<file path="src/rtl/rv_pkg.sv">
// rtl/rv_pkg.sv - shared constants and types for the writeback stage
package rv_pkg;

    localparam int XLEN = 32;
    localparam int RD_W = 5;

    localparam logic [2:0] F3_LB  = 3'b000;
    localparam logic [2:0] F3_LH  = 3'b001;
    localparam logic [2:0] F3_LW  = 3'b010;
    localparam logic [2:0] F3_LBU = 3'b100;
    localparam logic [2:0] F3_LHU = 3'b101;

    // One pending register write: destination index plus final data
    typedef struct packed {
        logic [RD_W-1:0] rd;
        logic [XLEN-1:0] data;
    } wb_entry_t;

    localparam int ENTRY_W = $bits(wb_entry_t);

endpackage

</file>
<file path="src/rtl/wb_fifo.sv">
// rtl/wb_fifo.sv - small synchronous FIFO holding aligned load results
module wb_fifo #(
    parameter int DEPTH = 2,
    parameter int W     = 37
) (
    input  logic         clk,
    input  logic         rst,
    input  logic         push,
    input  logic         pop,
    input  logic [W-1:0] wdata,
    output logic [W-1:0] rdata,
    output logic         full,
    output logic         empty
);

    localparam int PW = (DEPTH > 1) ? $clog2(DEPTH) : 1;
    localparam int CW = $clog2(DEPTH + 1);

    logic [W-1:0]  mem_q [DEPTH];
    logic [PW-1:0] wr_ptr_q, wr_ptr_d;
    logic [PW-1:0] rd_ptr_q, rd_ptr_d;
    logic [CW-1:0] count_q, count_d;
    logic          do_push, do_pop;

    function automatic logic [PW-1:0] ptr_next(input logic [PW-1:0] p);
        return (p == PW'(DEPTH - 1)) ? '0 : p + 1'b1;
    endfunction

    assign full    = (count_q == CW'(DEPTH));
    assign empty   = (count_q == '0);
    assign do_push = push && !full;
    assign do_pop  = pop && !empty;
    assign rdata   = mem_q[rd_ptr_q];

    // Pointer and occupancy next-state; a simultaneous push and pop keeps the count
    always_comb begin
        wr_ptr_d = do_push ? ptr_next(wr_ptr_q) : wr_ptr_q;
        rd_ptr_d = do_pop  ? ptr_next(rd_ptr_q) : rd_ptr_q;
        count_d  = count_q;
        if (do_push && !do_pop) begin
            count_d = count_q + 1'b1;
        end else if (do_pop && !do_push) begin
            count_d = count_q - 1'b1;
        end
    end

    // Pointer and occupancy registers; reset drops all queued entries
    always_ff @(posedge clk or posedge rst) begin
        if (rst) begin
            wr_ptr_q <= '0;
            rd_ptr_q <= '0;
            count_q  <= '0;
        end else begin
            wr_ptr_q <= wr_ptr_d;
            rd_ptr_q <= rd_ptr_d;
            count_q  <= count_d;
        end
    end

    // Entry storage; contents are meaningless while count is zero, so no reset
    always_ff @(posedge clk) begin
        if (do_push) begin
            mem_q[wr_ptr_q] <= wdata;
        end
    end

endmodule

</file>
<file path="src/rtl/wb_stage.sv">
// rtl/wb_stage.sv - writeback stage merging ALU and load results into one write port
module wb_stage
    import rv_pkg::*;
#(
    parameter int DEPTH = 2
) (
    input  logic            clk,
    input  logic            rst,
    input  logic            alu_valid,
    output logic            alu_ready,
    input  logic [RD_W-1:0] alu_rd,
    input  logic [XLEN-1:0] alu_data,
    input  logic            mem_valid,
    output logic            mem_ready,
    input  logic [RD_W-1:0] mem_rd,
    input  logic [2:0]      mem_funct3,
    input  logic [1:0]      mem_addr_lo,
    input  logic [XLEN-1:0] mem_rdata,
    output logic [RD_W-1:0] WNUM,
    output logic [XLEN-1:0] WDATA,
    output logic            busy
);

    logic [RD_W-1:0] wnum_q, wnum_d;
    logic [XLEN-1:0] wdata_q, wdata_d;
    logic            fifo_push, fifo_pop, fifo_full, fifo_empty;
    logic            alu_acc, load_keep;
    wb_entry_t       load_entry, head_entry;

    // Select the addressed byte/halfword lane and extend it to XLEN
    function automatic logic [XLEN-1:0] align_load(input logic [2:0]      f3,
                                                   input logic [1:0]      lo,
                                                   input logic [XLEN-1:0] word);
        logic [7:0]  b;
        logic [15:0] h;
        case (lo)
            2'd0:    b = word[7:0];
            2'd1:    b = word[15:8];
            2'd2:    b = word[23:16];
            default: b = word[31:24];
        endcase
        h = lo[1] ? word[31:16] : word[15:0];
        case (f3)
            F3_LB:   return {{24{b[7]}}, b};
            F3_LBU:  return {24'd0, b};
            F3_LH:   return {{16{h[15]}}, h};
            F3_LHU:  return {16'd0, h};
            F3_LW:   return word;
            default: return '0;
        endcase
    endfunction

    assign alu_ready       = !fifo_full;
    assign mem_ready       = !fifo_full;
    assign busy            = !fifo_empty;
    assign alu_acc         = alu_valid && !fifo_full;
    // Loads targeting x0 are swallowed at the handshake and never take a slot
    assign load_keep       = mem_valid && !fifo_full && (mem_rd != '0);
    assign load_entry.rd   = mem_rd;
    assign load_entry.data = align_load(mem_funct3, mem_addr_lo, mem_rdata);

    wb_fifo #(
        .DEPTH (DEPTH),
        .W     (ENTRY_W)
    ) u_fifo (
        .clk   (clk),
        .rst   (rst),
        .push  (fifo_push),
        .pop   (fifo_pop),
        .wdata (load_entry),
        .rdata (head_entry),
        .full  (fifo_full),
        .empty (fifo_empty)
    );

    // Write-slot arbiter: full FIFO drains first, then ALU, then queued loads, then bypass
    always_comb begin
        wnum_d    = '0;
        wdata_d   = wdata_q;
        fifo_push = 1'b0;
        fifo_pop  = 1'b0;
        if (fifo_full) begin
            fifo_pop = 1'b1;
            wnum_d   = head_entry.rd;
            wdata_d  = head_entry.data;
        end else if (alu_acc) begin
            wnum_d    = alu_rd;
            wdata_d   = alu_data;
            fifo_push = load_keep;
        end else if (!fifo_empty) begin
            fifo_pop  = 1'b1;
            wnum_d    = head_entry.rd;
            wdata_d   = head_entry.data;
            fifo_push = load_keep;
        end else if (load_keep) begin
            wnum_d  = load_entry.rd;
            wdata_d = load_entry.data;
        end
    end

    // Registered write port; reset clears any in-flight write immediately
    always_ff @(posedge clk or posedge rst) begin
        if (rst) begin
            wnum_q  <= '0;
            wdata_q <= '0;
        end else begin
            wnum_q  <= wnum_d;
            wdata_q <= wdata_d;
        end
    end

    assign WNUM  = wnum_q;
    assign WDATA = wdata_q;

endmodule
</file>
<file path="config.mk">
export PLATFORM = asap7
export DESIGN_NAME = wb_stage
export DESIGN_NICKNAME = d
export VERILOG_FILES = /design/src/rtl/rv_pkg.sv /design/src/rtl/wb_fifo.sv /design/src/rtl/wb_stage.sv
export SDC_FILE = /design/constraint.sdc
export NUM_CORES = 1
export LEC_CHECK = 0
export BUFFER_PORTS_ARGS = -buffer_cell BUFx3_ASAP7_75t_R
export CORE_MARGIN = 1
export CORE_UTILIZATION = 40
export CORNER = BC
export CTS_CLUSTER_DIAMETER = 5
export DETAILED_ROUTE_END_ITERATION = 8
export PLACE_DENSITY = 0.62
export SLEW_MARGIN = 20
export SYNTH_ARGS = -nofsm -noshare
export SYNTH_HDL_FRONTEND = slang
export SYNTH_SLANG_ARGS = --single-unit
</file>
<file path="constraint.sdc">
# times in ps, capacitances in fF
create_clock -name clk -period 310 [get_ports clk]
set_clock_uncertainty 15 [all_clocks]
set_input_delay 15.5 -clock clk [delete_from_list [all_inputs] [get_ports clk]]
set_output_delay 15.5 -clock clk [all_outputs]
set_load 0.5 [all_outputs]
</file>
Yosys cells after proc, flatten, opt, wreduce, memory -nomap -nowiden
Memories as Yosys holds them, arrays and structs flattened. Index checks and enable logic that the tools add are counted.

Add/subtract/negate cells: 4. Equality and inequality tests: 8. Muxes and demuxes: 23. Reductions and logical operators: 16.

Operator list (number): $pmux 32 s5 (1); $mux 32 (4); $pmux 8 s3 (1); $mux 5 (4); $mux 16 (1); $mux 1 (10); $logic_and 1x1->1 (7); $eq 3x3->1 const B (2); $reduce_bool 5->1 (1); $eq 2x2->1 const B (2); $logic_not 1->1 (4); $logic_not 2->1 (2); $mux 2 (2); $ne 4x1->1 const B (1); $eq 3x1->1 const B (1); $eq 3x2->1 const B (1); $logic_not 3->1 (1); $add 1x1->1 const B (2); $add 2x1->2 const B (1); $eq 2x1->1 const B (1); $reduce_bool 2->1 (1); $sub 2x1->2 const B (1).

Register bits after elaboration: 41. Word-level logic and storage cells: 57. Memories kept: 1. Input bits: 83. Output and inout bits: 40. Memory bits (writable): 74.

Memory list: u_fifo.mem_q (depth 2, bits a word 37, rd ports 1, clocked after Yosys merged registers in 0, wr ports 1, RTL line wb_fifo.sv:19) `logic [W-1:0] mem_q [DEPTH];`.

Depth between registers and ports, before layout
Gate-level depths: netlist of run 1.

Depth in word-level cells: 12. Gate-level depth with buffers: 9. Depth with buffers taken out: 6.

Modules after synthesis
A second synthesis of run 1 with hierarchy kept.

Cells, all modules: 702. Area total of the unflattened synthesis: 93.939 µm².

Modules (own cells, without submodules): wb_fifo (sequential area each 23.095 µm², area each 51.074 µm², times used 1, cells each 385); wb_stage (sequential area each 14.026 µm², area each 42.865 µm², times used 1, cells each 317).

Worst setup path after synthesis of run 1
OpenSTA, ideal clock, no wires.

Path type: reg-to-reg. Start: reg u_fifo.count_q[1]. End: mem u_fifo.mem_q[0][1]. Period minus slack after synthesis: 232.4 ps. Stages on the path, launching flop included: 9. Arrival time: 202.4 ps. Setup time: 15.0 ps. Path buffers: 3. Slack: 77.6 ps. Cell sequence: DFFASRHQNx1 -> AND2x2 -> INVx2 -> OR2x2 -> BUFx2 -> AND3x1 -> BUFx3 -> BUFx3 -> OA21x2.

Cells in the longest elaborated chain, start to end: 10. Elaborated cells between the ends (all ways): 12.

RTL lines: start: declaration (RTL line wb_fifo.sv:22) `logic [CW-1:0] count_q, count_d;`; start signal: assignment (RTL line wb_fifo.sv:56) `count_q <= count_d;`; $eq 2x2->1 (RTL line wb_fifo.sv:29) `assign full = (count_q == CW'(DEPTH));`; $logic_not 1->1 (RTL line wb_fifo.sv:31, wb_stage.sv:56, wb_stage.sv:58); $logic_and 1x1->1 (2 in a row) (RTL line wb_stage.sv:58) `assign load_keep = mem_valid && !fifo_full && (mem_rd != '0);`; $mux 1 (RTL line wb_stage.sv:90) `end else if (!fifo_empty) begin`; $mux 1 (RTL line wb_stage.sv:86) `end else if (alu_acc) begin`; $mux 1 (RTL line wb_stage.sv:82) `if (fifo_full) begin`; $logic_and 1x1->1 (*) (RTL line wb_fifo.sv:31) `assign do_push = push && !full;`; $mux 1 (*) (RTL line wb_fifo.sv:62) `if (do_push) begin`; $mux 1 (not written as such) (*) (RTL line wb_fifo.sv:63) `mem_q[wr_ptr_q] <= wdata;`; end: declaration (RTL line wb_fifo.sv:19).

Every way passes the cells marked *; elsewhere a longest branch is shown, timed or not.

Final worst setup path of run 1
Start: reg u_fifo.count_q[0]. End: reg wdata_q[21], in the netlist WDATA[21].

Cells in the longest elaborated chain, start to end: 5. Elaborated cells between the ends (all ways): 10.

RTL lines: $eq 2x2->1 (RTL line wb_fifo.sv:29); $logic_not 1->1 (RTL line wb_stage.sv:56, wb_stage.sv:58); $logic_and 1x1->1, on equally long branches (RTL line wb_stage.sv:58, wb_stage.sv:56); $logic_and 1x1->1 / $mux 32 (equally long branches) (RTL line wb_stage.sv:58, wb_stage.sv:86); $ne 4x1->1 (no line) / $mux 32 (equally long branches); end signal: assignment (RTL line wb_stage.sv:108) `wdata_q <= wdata_d;`; end: declaration (RTL line wb_stage.sv:25) `logic [XLEN-1:0] wdata_q, wdata_d;`.

Parallel ways exist; a longest one is shown, timed or not. A chain may end at the register's enable or synchronous reset.

==> results.txt, run 1 <==
----------------------------------------------------
[Run status]
  Status ... completed

[Synth]
  Fraction of the mapped netlist area in adder cells ... 0
  Area share of the largest cell type after synthesis ... 0.2236
  Combinational family with the most area after synthesis ... compound AO/OA/AOI/OAI gates
  Compound-gate portion of the synthesized area ... 0.3309
  Netlist area before placement ... 96.51 µm²
  Post-synthesis average cell area ... 0.1327 µm²
  Post-synth top area cell ... DFFHQNx1
  Number of cells produced by synthesis ... 727
  Share of flip-flops with an asynchronous set or reset after synthesis ... 0.3565
  Count of different cell masters after synthesis ... 33
  Warning count from the yosys run ... 1
  Parity-gate share of the synthesized area counting xor and xnor cells ... 0.004986
  Dominant register cell in the synthesized netlist ... DFFHQNx1
  Sequential share of the synthesized area ... 0.3847
  Simple-gate share of the synthesized area ... 0.1925
  Area contributors post-synth ... DFFHQNx1, DFFASRHQNx1, AOI22x1
  Synth Register Bits ... 115

[CTS]
  Number of clock buffers inserted by TritonCTS ... 17
  Post-cts repair resize count ... 0
  Root buf cell ... BUFx4
  Total number of clock tree sinks ... 115
  Buffer depth of the longest clock path ... 2
  Number of buffers inserted by post-CTS setup repair ... 0
  Clock network latency to the later pin of the worst-skew pair ... 61 ps
  CTS tree ... done
  Number of hold-repair buffers added at the cts stage ... 198
  Clock transition time at the flip-flop clock pins of the worst setup and hold paths ... 11 ps
  Number of levels in the clock H-tree ... 4

[Layout]
  P&R area growth vs syn ... 40.43%
  Number of non-filler instances in the completed layout ... 1284
  Final net count ... 1240
  FILL cells ... 1283
  Ratio of cells with drive above 1 in the final layout ... 0.5359
  Total inserted antenna cells ... 0

[Global route]
  First-pass GRT wire length ... 3816 µm
  Largest net degree at the start of global routing ... 41
  Vias in the first global route ... 7428
  Overall global routing resource usage ... 0.09833
  Grt ovf ... 0

[Timing]
  Final hold violations ... 0
  Worst setup margin ... 38.35 ps
  Final-report max-slew violation count ... 0
  Achievable clock frequency ... 3681 MHz
  Setup_tns ... 0 ps
  Share of the clock period used by the worst path ... 0.8763
  RSZ-0062 raised after global routing ... false
  Final setup violation count ... 0
  Final period demand of the worst path ... 271.6 ps
  Max_slew headroom ... 0.5320
  Actual transition at the worst max-transition pin ... 149.8 ps

[Hold path]
  Hold path cells ... 6
  Class of the most critical hold timing path ... in -> reg
  Endpoint, Worst Hold ... u_fifo.mem_q[1][22]
  Startpoint of the most critical hold path ... mem_rdata[22]

[Placement]
  # port buffers ... 122
  Post-detail-place hpwl ... 1646 µm
  Pre-CTS setup slack ... 54.29 ps
  Routability-driven placement congestion ratio ... 0.5452
  Count of placed standard cells including taps ... 956

[Worst setup path]
  Crit end category ... flip-flop
  Slack of the worst reg-to-reg path ... 38 ps
  Endpoint required time on the critical path ... 341 ps
  Crit Path Class ... reg -> reg
  Cell count of the worst reg-to-reg path ... 7
  Launching element type of the critical path ... flip-flop
  Worst path arrival time ... 303 ps
  Cell with the largest stage delay on the worst path ... AND2x2
  Cells along the critical path ... INVx1 -> OR2x2 -> AND2x2 -> AO21x1 -> BUFx2 -> OA21x2 -> BUFx2
  Worst r2r dst ... WDATA[21]
  Slowest cell delay on critical path ... 68 ps
  Critical-path maximum fanout ... 40
  Most repeated library cell on the critical path ... BUFx2
  Reg-to-reg critical path startpoint ... u_fifo.count_q[0]
  Critical path startpoint ... u_fifo.count_q[0]

[Drt]
  Total via count in the routed design ... 8715
  Average wire per cell in the routed design ... 2.035 µm
  Vias per cell ... 6.787
  Wl on M2 ... 1048 µm
  Routed M3 length ... 1234 µm
  Detail Route M4 WL ... 265 µm
  WL final ... 2613 µm
  Number of DRC markers after the initial detailed-route iteration ... 109
  Number of nets still failing antenna checks after routing ... 0
  First-pass iteration count of the detailed router ... 4
  DRC violations left ... 0

[Pwr]
  IR drop worst, VDD ... 8.246 mV
  Leakage dissipation ... 78.95 nW
  Power density of the placed cells ... 29240 nW/µm²

[Floorplan]
  Core ar. ... 238.5 µm²
  Die boundary height ... 17.53 µm
  IO Count ... 123
  Die Wd ... 17.53 µm
  Initial Util ... 0.4046
  Std cell rows ... 57
  Area of the die ... 307.4 µm²

[Job]
  Max-capacitance violation count ... 0

----------------------------------------------------
placed cells by master (no fill, tap or decap), types with 2 or more instances in the layout:
cell / netlist / final
OA211x2: 28 / 28
AOI211x1: 2 / 2
AO22x1: 6 / 6
AND3x1: 26 / 26
AOI22x1: 51 / 51
DFFASRHQNx1: 41 / 41
BUFx6f: 7 / 4
INVx3: 0 / 2
DFFHQNx1: 74 / 74
BUFx10: 0 / 16
AO221x1: 12 / 12
OR3x1: 20 / 20
NAND2x1: 62 / 62
AOI21x1: 12 / 12
AOI221x1: 4 / 4
BUFx2: 41 / 299
NOR2x1: 39 / 39
AND4x1: 2 / 2
TIEHIx1: 1 / 41
INVx1: 60 / 60
BUFx3: 13 / 134
AO21x1: 60 / 60
AND2x2: 35 / 35
AO32x1: 13 / 13
OA21x2: 67 / 67
OR2x2: 20 / 20
NAND3x2: 2 / 2
AO21x2: 5 / 5
BUFx12: 0 / 7
OAI21x1: 16 / 16
XNOR2x2: 2 / 2
routing by layer:
| metal | up-vias | global-route usage | share of wire |
|---|---|---|---|
| M1 | 3363 | - | - |
| M2 | 4747 | 0.2439 | 0.40 |
| M3 | 523 | 0.1858 | 0.47 |
| M4 | 82 | 0.02912 | 0.10 |
| M5 | 0 | 0.02350 | 0.025 |
| M6 | 0 | 0 | 0 |
| M7 | - | 0 | 0 |
worst max-delay path, delay by kind of cell, from the launching register on:
| family | cells | cell delay [ps] |
|---|---|---|
| flip-flops | 1 | 45 |
| buffers and inverters | 3 | 40 |
| AND/OR/NAND/NOR | 2 | 99 |
| AO/OA/AOI/OAI | 2 | 40 |
worst max path at each step:
stage / to / cells after the start
after floorplan: u_fifo.mem_q[0][1] / 8
after global placement: u_fifo.mem_q[0][15] / 6
after detailed placement: u_fifo.mem_q[0][15] / 6
after CTS: WDATA[25] / 7
after global routing: WDATA[0] / 7
final: WDATA[21] / 7
final cells by class:
cell class	count	area [µm²]	area share
sequential	115	37.12	0.2739
tap	114	3.324	0.02453
multi-input combinational	487	50.99	0.3762
tie	41	1.793	0.01323
clock buffer	28	5.395	0.03981
timing repair buffer	434	33.88	0.2500
inverter	61	2.683	0.01980
clock inverter	4	0.3353	0.002474
logic make-up (layout without fill, tap and decap cells):
kind of cell / count (synthesis) / count (layout)
and+or+nand+nor: 207 / 207
other: 1 / 41
AOI/OAI and AO/OA: 277 / 277
buffers and inverters: 124 / 527
xor gates and xnor gates: 3 / 3
DFF: 115 / 115
stage by stage:
stage	util	instance area [µm²]	power, mW	hold WS (ps)
3_5_place_dp	0.4537	108.2	2.979	16.14
4_1_cts	0.5382	128.4	3.913	-28.50
2_1_floorplan	-	98.25	2.701	4.078
6_report	0.5682	135.5	3.963	0.6582
3_3_place_gp	0.4537	108.2	2.972	16.08
5_1_grt	0.5682	135.5	4.086	0.2569
state kept, by name, indices dropped and copies added, names as in the netlist:
name / flops
u_fifo.mem_q: 74
WDATA: 32
WNUM: 5
u_fifo.count_q: 2
u_fifo.rd_ptr_q: 1
u_fifo.wr_ptr_q: 1
power by group:
group	switching, mW	internal [mW]
Combinational	0.838	1.09
Clock	0.246	0.489
Sequential	0.214	1.08
cell usage after synthesis (2+ instances only):
master       instances
BUFx12f              2
BUFx3               13
NAND3x2              2
DFFASRHQNx1         41
AO22x1               6
AOI221x1             4
OR3x1               20
DFFHQNx1            74
XNOR2x2              2
INVx1               60
NOR2x1              39
AO21x2               5
AOI211x1             2
AO21x1              60
AOI21x1             12
AND3x1              26
OA211x2             28
AND4x1               2
AND2x2              35
AO221x1             12
OR2x2               20
OA21x2              67
NAND2x1             62
BUFx6f               7
OAI21x1             16
AOI22x1             51
BUFx2               41
AO32x1              13
Power figures use the tool's default switching activity.
==> run 2: changes to the inputs <==
--- a/config.mk
+++ b/config.mk
@@ -5,11 +5,13 @@
 export SDC_FILE = /design/constraint.sdc
 export NUM_CORES = 1
 export LEC_CHECK = 0
+export ABC_CLOCK_PERIOD_IN_PS = 310
 export BUFFER_PORTS_ARGS = -buffer_cell BUFx3_ASAP7_75t_R
 export CORE_MARGIN = 1
 export CORE_UTILIZATION = 40
 export CORNER = BC
 export CTS_CLUSTER_DIAMETER = 5
+export CTS_CLUSTER_SIZE = 28
 export DETAILED_ROUTE_END_ITERATION = 8
 export PLACE_DENSITY = 0.62
 export SLEW_MARGIN = 20
==> constraint.sdc (replaced) <==
# times in ps, capacitances in fF
create_clock -name clk -period 310 [get_ports clk]
set_clock_uncertainty 15 [all_clocks]
set_input_delay 46.5 -clock clk [delete_from_list [all_inputs] [get_ports clk]]
set_output_delay 46.5 -clock clk [all_outputs]
set_load 0.5 [all_outputs]
==> run 2 against run 1 <==
  * Clock-buffer cell count is 2 lower
  * Die area stayed put
  * Non-clock buffer count is 225 lower
  * Cell count is 18% lower
  * Hold slack better by 2.1 ps
  * Routed wire length is 9.0% lower
  * Register-to-register slack better by 5 ps
==> results.txt, run 2 (synthesis results as in run 1) <==
----------------------------------------------------
[Run status]
  Status ... completed (unchanged)

[Drt]
  WL final ... 2377 µm (was 2613 µm)
  Total via count in the routed design ... 7626 (was 8715)
  Routed M3 length ... 1100 µm (was 1234 µm)
  Detail Route M4 WL ... 226 µm (was 265 µm)
  Vias per cell ... 7.208 (was 6.787)
  Average wire per cell in the routed design ... 2.247 µm (was 2.035 µm)
  Wl on M2 ... 999 µm (was 1048 µm)
  Number of nets still failing antenna checks after routing ... 0 (unchanged)
  DRC violations left ... 0 (unchanged)
  First-pass iteration count of the detailed router ... 4 (unchanged)
  Number of DRC markers after the initial detailed-route iteration ... 141 (was 109)

[Floorplan]
  Die Wd ... 17.53 µm (unchanged)
  Core ar. ... 238.5 µm² (unchanged)
  Std cell rows ... 57 (unchanged)
  Initial Util ... 0.4046 (unchanged)
  Die boundary height ... 17.53 µm (unchanged)
  Area of the die ... 307.4 µm² (unchanged)
  IO Count ... 123 (unchanged)

[Layout]
  Flip-flop count of the largest register, all copies and words added ... 74 (unchanged)
  Commonest non-fill, non-tap cell in the layout ... BUFx3 (was BUFx2)
  Register Area ... 37.12 µm² (unchanged)
  Number of non-filler instances in the completed layout ... 1058 (was 1284)
  Most flops, register ... u_fifo.mem_q (unchanged)
  Commonest cells after routing, fill and taps aside ... BUFx3, DFFHQNx1, BUFx2 (was BUFx2, BUFx3, DFFHQNx1)
  P&R area growth vs syn ... 23.33% (was 40.43%)
  Ratio of cells with drive above 1 in the final layout ... 0.4248 (was 0.5359)
  Final net count ... 1015 (was 1240)
  Area of the multi-input gates ... 50.99 µm² (unchanged)
  FILL cells ... 1276 (was 1283)
  Total inserted antenna cells ... 0 (unchanged)

[Timing]
  Actual transition at the worst max-transition pin ... 131.8 ps (was 149.8 ps)
  Max_slew headroom ... 0.5881 (was 0.5320)
  Setup_tns ... 0 ps (unchanged)
  Achievable clock frequency ... 3746 MHz (was 3681 MHz)
  Hold Slack ... 2.791 ps (was 0.6582 ps)
  Final period demand of the worst path ... 266.9 ps (was 271.6 ps)
  Final hold violations ... 0 (unchanged)
  RSZ-0062 raised after global routing ... false (unchanged)
  Final setup violation count ... 0 (unchanged)
  Final-report max-slew violation count ... 0 (unchanged)
  Share of the clock period used by the worst path ... 0.8610 (was 0.8763)

[Pwr]
  Overall power of the completed layout ... 3.693 mW (was 3.963 mW)
  Leakage dissipation ... 68.46 nW (was 78.95 nW)
  Power density of the placed cells ... 31030 nW/µm² (was 29240 nW/µm²)
  IR drop worst, VDD ... 8.743 mV (was 8.246 mV)

[Placement]
  Post-detail-place hpwl ... 1642 µm (was 1646 µm)
  # port buffers ... 122 (unchanged)
  Routability-driven placement congestion ratio ... 0.5573 (was 0.5452)
  Count of placed standard cells including taps ... 960 (was 956)

[Worst setup path]
  Cells along the critical path ... AND2x2 -> INVx2 -> OR2x2 -> NAND3x2 -> BUFx6f -> NOR2x1 -> AOI22x1 (was INVx1 -> OR2x2 -> AND2x2 -> AO21x1 -> BUFx2 -> OA21x2 -> BUFx2)
  Endpoint required time on the critical path ... 342 ps (was 341 ps)
  Crit end category ... flip-flop (unchanged)
  Slowest cell delay on critical path ... 50 ps (was 68 ps)
  Cell with the largest stage delay on the worst path ... DFFASRHQNx1 (was AND2x2)
  Crit Path Class ... reg -> reg (unchanged)
  Levels on crit path ... 7 (unchanged)
  Launching element type of the critical path ... flip-flop (unchanged)
  Buffers and inverters on the worst path ... 2 (was 3)
  Worst path arrival time ... 299 ps (was 303 ps)
  Critical-path maximum fanout ... 19 (was 40)
  Cell count of the worst reg-to-reg path ... 7 (unchanged)
  Cell class contributing the biggest share of worst-path delay ... simple AND/OR/NAND/NOR gates (unchanged)

[CTS]
  CTS tree ... done (unchanged)
  Clock transition time at the flip-flop clock pins of the worst setup and hold paths ... 12 ps (was 11 ps)
  Total number of clock tree sinks ... 115 (unchanged)
  Number of levels in the clock H-tree ... 4 (unchanged)
  Number of clock buffers inserted by TritonCTS ... 17 (unchanged)
  Root buf cell ... BUFx4 (unchanged)
  Post-cts repair resize count ... 0 (unchanged)
  Number of buffers inserted by post-CTS setup repair ... 0 (unchanged)
  Clock network latency to the later pin of the worst-skew pair ... 62 ps (was 61 ps)
  Buffer depth of the longest clock path ... 2 (unchanged)

[Global route]
  Overall global routing resource usage ... 0.09323 (was 0.09833)
  Vias in the first global route ... 6904 (was 7428)
  Grt ovf ... 0 (unchanged)
  Largest net degree at the start of global routing ... 48 (was 41)
  First-pass GRT wire length ... 3608 µm (was 3816 µm)

[Job]
  Max-capacitance violation count ... 0 (unchanged)

[Hold path]
  Class of the most critical hold timing path ... in -> reg (unchanged)
  Hold path cells ... 4 (was 6)

----------------------------------------------------
==> run 2: cell types whose count changed in the layout (fill, tap and decap cells not counted) <==
cell,change
BUFx2,-231
BUFx12,-4
BUFx6f,+3
BUFx8,+3
BUFx3,+1
BUFx4f,+1
INVx5,+1
==> run 2: worst paths after layout <==
kind                                     start                  end  slack [ps]
setup / recovery             u_fifo.count_q[1]  u_fifo.mem_q[1][24]          43
hold / removal                    mem_rdata[9]   u_fifo.mem_q[1][9]           3
setup reg to reg             u_fifo.count_q[1]  u_fifo.mem_q[1][24]          43
hold reg to reg            u_fifo.mem_q[1][29]  u_fifo.mem_q[1][29]          20
max in group asynchronous                  rst             WDATA[2]         237
min in group asynchronous                  rst            WDATA[30]          10
==> run 2: area by class of cell <==
cell class | count | area share
Multi-Input combinational cell | 487 | 0.4284
Sequential cell | 115 | 0.3119
Timing Repair Buffer | 209 | 0.1488
Clock buffer | 26 | 0.04165
Tap cell | 114 | 0.02793
Inverter | 61 | 0.02254
Tie cell | 41 | 0.01507
Clock inverter | 5 | 0.003675
==> run 2: repair_timing <==
action,in CTS,in global routing
hold buffers,64,3
endpoints found under the setup margin,0,0
hold endpoints to repair,59,3
==> run 2: through the flow <==
stage,setup WS (ps),util,area (µm²)
5_1_grt,39.42,0.4990,119.0
4_1_cts,49.83,0.4981,118.8
3_5_place_dp,40.39,0.4559,108.7
2_1_floorplan,77.48,-,98.25
3_3_place_gp,40.47,0.4559,108.7
6_report,43.08,0.4990,119.0
==> run 2: worst reg2reg max path, stage delays in order, from the launching register on <==
cell	delay [ps]
DFFASRHQNx1	50
AND2x2	22
INVx2	20
OR2x2	43
NAND3x2	42
BUFx6f	31
NOR2x1	19
AOI22x1	11
==> run 2: layer usage <==
layer | vias to the layer above | part of all wire | track usage
M1 | 2911 | - | -
M2 | 4226 | 0.42 | 0.2247
M3 | 419 | 0.46 | 0.1773
M4 | 70 | 0.095 | 0.03516
M5 | 0 | 0.021 | 0.02032
M6 | 0 | 0 | 0
M7 | - | 0 | 0
==> run 2: power by group <==
| group | internal [mW] | total [mW] | leakage (nW) | switching [mW] |
|---|---|---|---|---|
| sequential | 1.08 | 1.29 | 15.9 | 0.211 |
| clock | 0.448 | 0.696 | 4.96 | 0.249 |
| combinational | 0.922 | 1.70 | 47.6 | 0.780 |
| total | 2.45 | 3.69 | 68.5 | 1.24 |
==> run 3: changes to the inputs <==
--- a/config.mk
+++ b/config.mk
@@ -8,12 +8,12 @@
 export ABC_CLOCK_PERIOD_IN_PS = 310
 export BUFFER_PORTS_ARGS = -buffer_cell BUFx3_ASAP7_75t_R
 export CORE_MARGIN = 1
-export CORE_UTILIZATION = 40
+export CORE_UTILIZATION = 58
 export CORNER = BC
 export CTS_CLUSTER_DIAMETER = 5
 export CTS_CLUSTER_SIZE = 28
 export DETAILED_ROUTE_END_ITERATION = 8
-export PLACE_DENSITY = 0.62
+export PLACE_DENSITY = 0.84
 export SLEW_MARGIN = 20
 export SYNTH_ARGS = -nofsm -noshare
 export SYNTH_HDL_FRONTEND = slang
==> run 3 against run 2 <==
  * First-iteration DRC count up 45%
  * Fmax rose by 2.1%
  * Combinational power barely moved
  * Register-to-register slack better by 5 ps
==> results.txt, run 3 (synthesis results as in run 1) <==
----------------------------------------------------
[Run status]
  Status ... completed (unchanged)

[Hold path]
  Hold path cells ... 4 (unchanged)
  Startpoint of the most critical hold path ... mem_rdata[0] (was mem_rdata[9])
  Endpoint, Worst Hold ... WDATA[0] (was u_fifo.mem_q[1][9])
  Class of the most critical hold timing path ... in -> reg (unchanged)

[Placement]
  Routability-driven placement congestion ratio ... 0.5925 (was 0.5573)
  Pre-CTS setup slack ... 40.51 ps (was 40.39 ps)
  # port buffers ... 122 (unchanged)
  Post-detail-place hpwl ... 1564 µm (was 1642 µm)

[Pwr]
  Internal power component ... 2.476 mW (was 2.453 mW)
  Power density of the placed cells ... 31330 nW/µm² (was 31030 nW/µm²)
  Overall power of the completed layout ... 3.698 mW (was 3.693 mW)
  Switching power ... 1.222 mW (was 1.240 mW)
  Relative contribution of sequential cells to total power ... 0.352 (was 0.351)
  IR drop worst, VDD ... 7.853 mV (was 8.743 mV)
  Leakage dissipation ... 68.05 nW (was 68.46 nW)
  Portion of total power attributed to combinational logic ... 0.460 (was 0.461)
  Switching power share of the total ... 0.3304 (was 0.3358)
  Share of power burned in the clock network ... 0.188 (was 0.189)

[Worst setup path]
  Slowest cell delay on critical path ... 49 ps (was 50 ps)
  Crit end category ... flip-flop (unchanged)
  Launching element type of the critical path ... flip-flop (unchanged)
  Cell with the largest stage delay on the worst path ... DFFASRHQNx1 (unchanged)
  Endpoint required time on the critical path ... 342 ps (about the same)
  Critical path startpoint ... u_fifo.count_q[1] (unchanged)
  Critical-path maximum fanout ... 15 (was 19)
  Worst r2r dst ... u_fifo.mem_q[1][23] (was u_fifo.mem_q[1][24])
  Crit Path Class ... reg -> reg (unchanged)
  Cells along the critical path ... AND2x2 -> INVx2 -> OR2x2 -> NAND3x2 -> BUFx3 -> NOR2x1 -> AOI22x1 (was AND2x2 -> INVx2 -> OR2x2 -> NAND3x2 -> BUFx6f -> NOR2x1 -> AOI22x1)
  Worst path arrival time ... 293 ps (was 299 ps)
  Reg-to-reg critical path startpoint ... u_fifo.count_q[1] (unchanged)
  Cell count of the worst reg-to-reg path ... 7 (unchanged)
  Slack of the worst reg-to-reg path ... 49 ps (was 43 ps)

[Layout]
  FILL cells ... 803 (was 1276)
  Total inserted antenna cells ... 0 (unchanged)
  P&R area growth vs syn ... 22.28% (was 23.33%)
  Commonest cells after routing, fill and taps aside ... BUFx3, DFFHQNx1, BUFx2 (unchanged)
  Most flops, register ... u_fifo.mem_q (unchanged)
  Flip-flop count of the largest register, all copies and words added ... 74 (unchanged)
  Commonest non-fill, non-tap cell in the layout ... BUFx3 (unchanged)
  Final net count ... 1010 (was 1015)
  Ratio of cells with drive above 1 in the final layout ... 0.4217 (was 0.4248)

[Timing]
  Final period demand of the worst path ... 261.4 ps (was 266.9 ps)
  Share of the clock period used by the worst path ... 0.8434 (was 0.8610)
  Worst setup margin ... 48.56 ps (was 43.08 ps)
  Achievable clock frequency ... 3825 MHz (was 3746 MHz)
  Max_slew headroom ... 0.5658 (was 0.5881)
  Hold Slack ... 2.586 ps (was 2.791 ps)
  Final setup violation count ... 0 (unchanged)
  Setup_tns ... 0 ps (unchanged)
  Final-report max-slew violation count ... 0 (unchanged)
  Final hold violations ... 0 (unchanged)
  Actual transition at the worst max-transition pin ... 139.0 ps (was 131.8 ps)
  RSZ-0062 raised after global routing ... false (unchanged)

[Floorplan]
  Std cell rows ... 47 (was 57)
  Die Wd ... 14.90 µm (was 17.53 µm)
  Initial Util ... 0.5917 (was 0.4046)
  IO Count ... 123 (unchanged)
  Core ar. ... 163.1 µm² (was 238.5 µm²)
  Die boundary height ... 14.90 µm (was 17.53 µm)
  Area of the die ... 222.0 µm² (was 307.4 µm²)

[CTS]
  Clock network latency to the later pin of the worst-skew pair ... 61 ps (was 62 ps)
  Buffer depth of the longest clock path ... 2 (unchanged)
  Clock transition time at the flip-flop clock pins of the worst setup and hold paths ... 11 ps (was 12 ps)
  Number of buffers inserted by post-CTS setup repair ... 0 (unchanged)
  Number of levels in the clock H-tree ... 4 (unchanged)
  Number of hold-repair buffers added at the cts stage ... 64 (unchanged)
  Post-cts repair resize count ... 0 (unchanged)
  Total number of clock tree sinks ... 115 (unchanged)
  CTS tree ... done (unchanged)
  Root buf cell ... BUFx4 (unchanged)
  Number of clock buffers inserted by TritonCTS ... 17 (unchanged)

[Global route]
  Largest net degree at the start of global routing ... 48 (unchanged)
  First-pass GRT wire length ... 3583 µm (was 3608 µm)
  Vias in the first global route ... 7309 (was 6904)
  Overall global routing resource usage ... 0.1239 (was 0.09323)
  Grt ovf ... 0 (unchanged)

[Drt]
  Vias per cell ... 7.524 (was 7.208)
  Total via count in the routed design ... 7772 (was 7626)
  DRC violations left ... 0 (unchanged)
  Number of nets still failing antenna checks after routing ... 0 (unchanged)
  Number of DRC markers after the initial detailed-route iteration ... 205 (was 141)
  Average wire per cell in the routed design ... 2.170 µm (was 2.247 µm)
  WL final ... 2242 µm (was 2377 µm)
  First-pass iteration count of the detailed router ... 4 (unchanged)

[Job]
  Max-capacitance violation count ... 0 (unchanged)

----------------------------------------------------
==> run 3: area by class of cell <==
cell class                 instances  area (µm²)  share of cell area
inverter                          61       2.683             0.02273
timing repair buffer             204       17.23              0.1460
sequential                       115       37.12              0.3146
tap                               94       2.741             0.02323
tie                               41       1.793             0.01520
clock buffer                      30       5.380             0.04559
multi-input combinational        487       50.99              0.4320
clock inverter                     1     0.07290           0.0006177
==> run 3: critical path: cells and delay by family (launching register included) <==
kind / cells / cell delay, ps
AND/OR/NAND/NOR: 4 / 114
buffers and inverters: 2 / 53
flip-flops: 1 / 49
AO/OA/AOI/OAI: 1 / 11
==> run 3: worst max-delay path by stage <==
stage	to	slack, ps
6_report	u_fifo.mem_q[1][23]	49
5_1_grt	u_fifo.mem_q[1][18]	39
4_1_cts	u_fifo.mem_q[1][18]	52
3_5_place_dp	u_fifo.mem_q[1][18]	41
3_3_place_gp	u_fifo.mem_q[1][26]	43
2_1_floorplan	u_fifo.mem_q[1][32]	77
==> run 3: through the flow <==
stage	util	instances	cell area, µm²
floorplan	-	767	98.25
finish	0.7236	1033	118.0
global route	0.7236	1033	118.0
detailed placement	0.6606	936	107.7
CTS	0.7227	1031	117.9
global placement	0.6606	936	107.7
==> run 3: per-layer routing <==
metal / vias to the layer above / share of wire / wire [µm] / track usage
M4: 87 / 0.14 / 316 / 0.05130
M3: 620 / 0.48 / 1082 / 0.2435
M7: - / 0 / 0 / 0
M6: 0 / 0 / 0 / 0
M5: 0 / 0.033 / 75 / 0.03908
M1: 2901 / - / - / -
M2: 4164 / 0.34 / 767 / 0.2729
==> run 3: power by group through the flow <==
| stage | sequential [mW] | clock [mW] | combinational [mW] |
|---|---|---|---|
| 6_report | 1.30 | 0.695 | 1.70 |
| 5_1_grt | 1.32 | 0.717 | 1.78 |
| 4_1_cts | 1.30 | 0.698 | 1.69 |
| 3_5_place_dp | 1.31 | 0 | 1.66 |
| 3_3_place_gp | 1.31 | 0 | 1.64 |
| 2_1_floorplan | 1.29 | 0 | 1.41 |
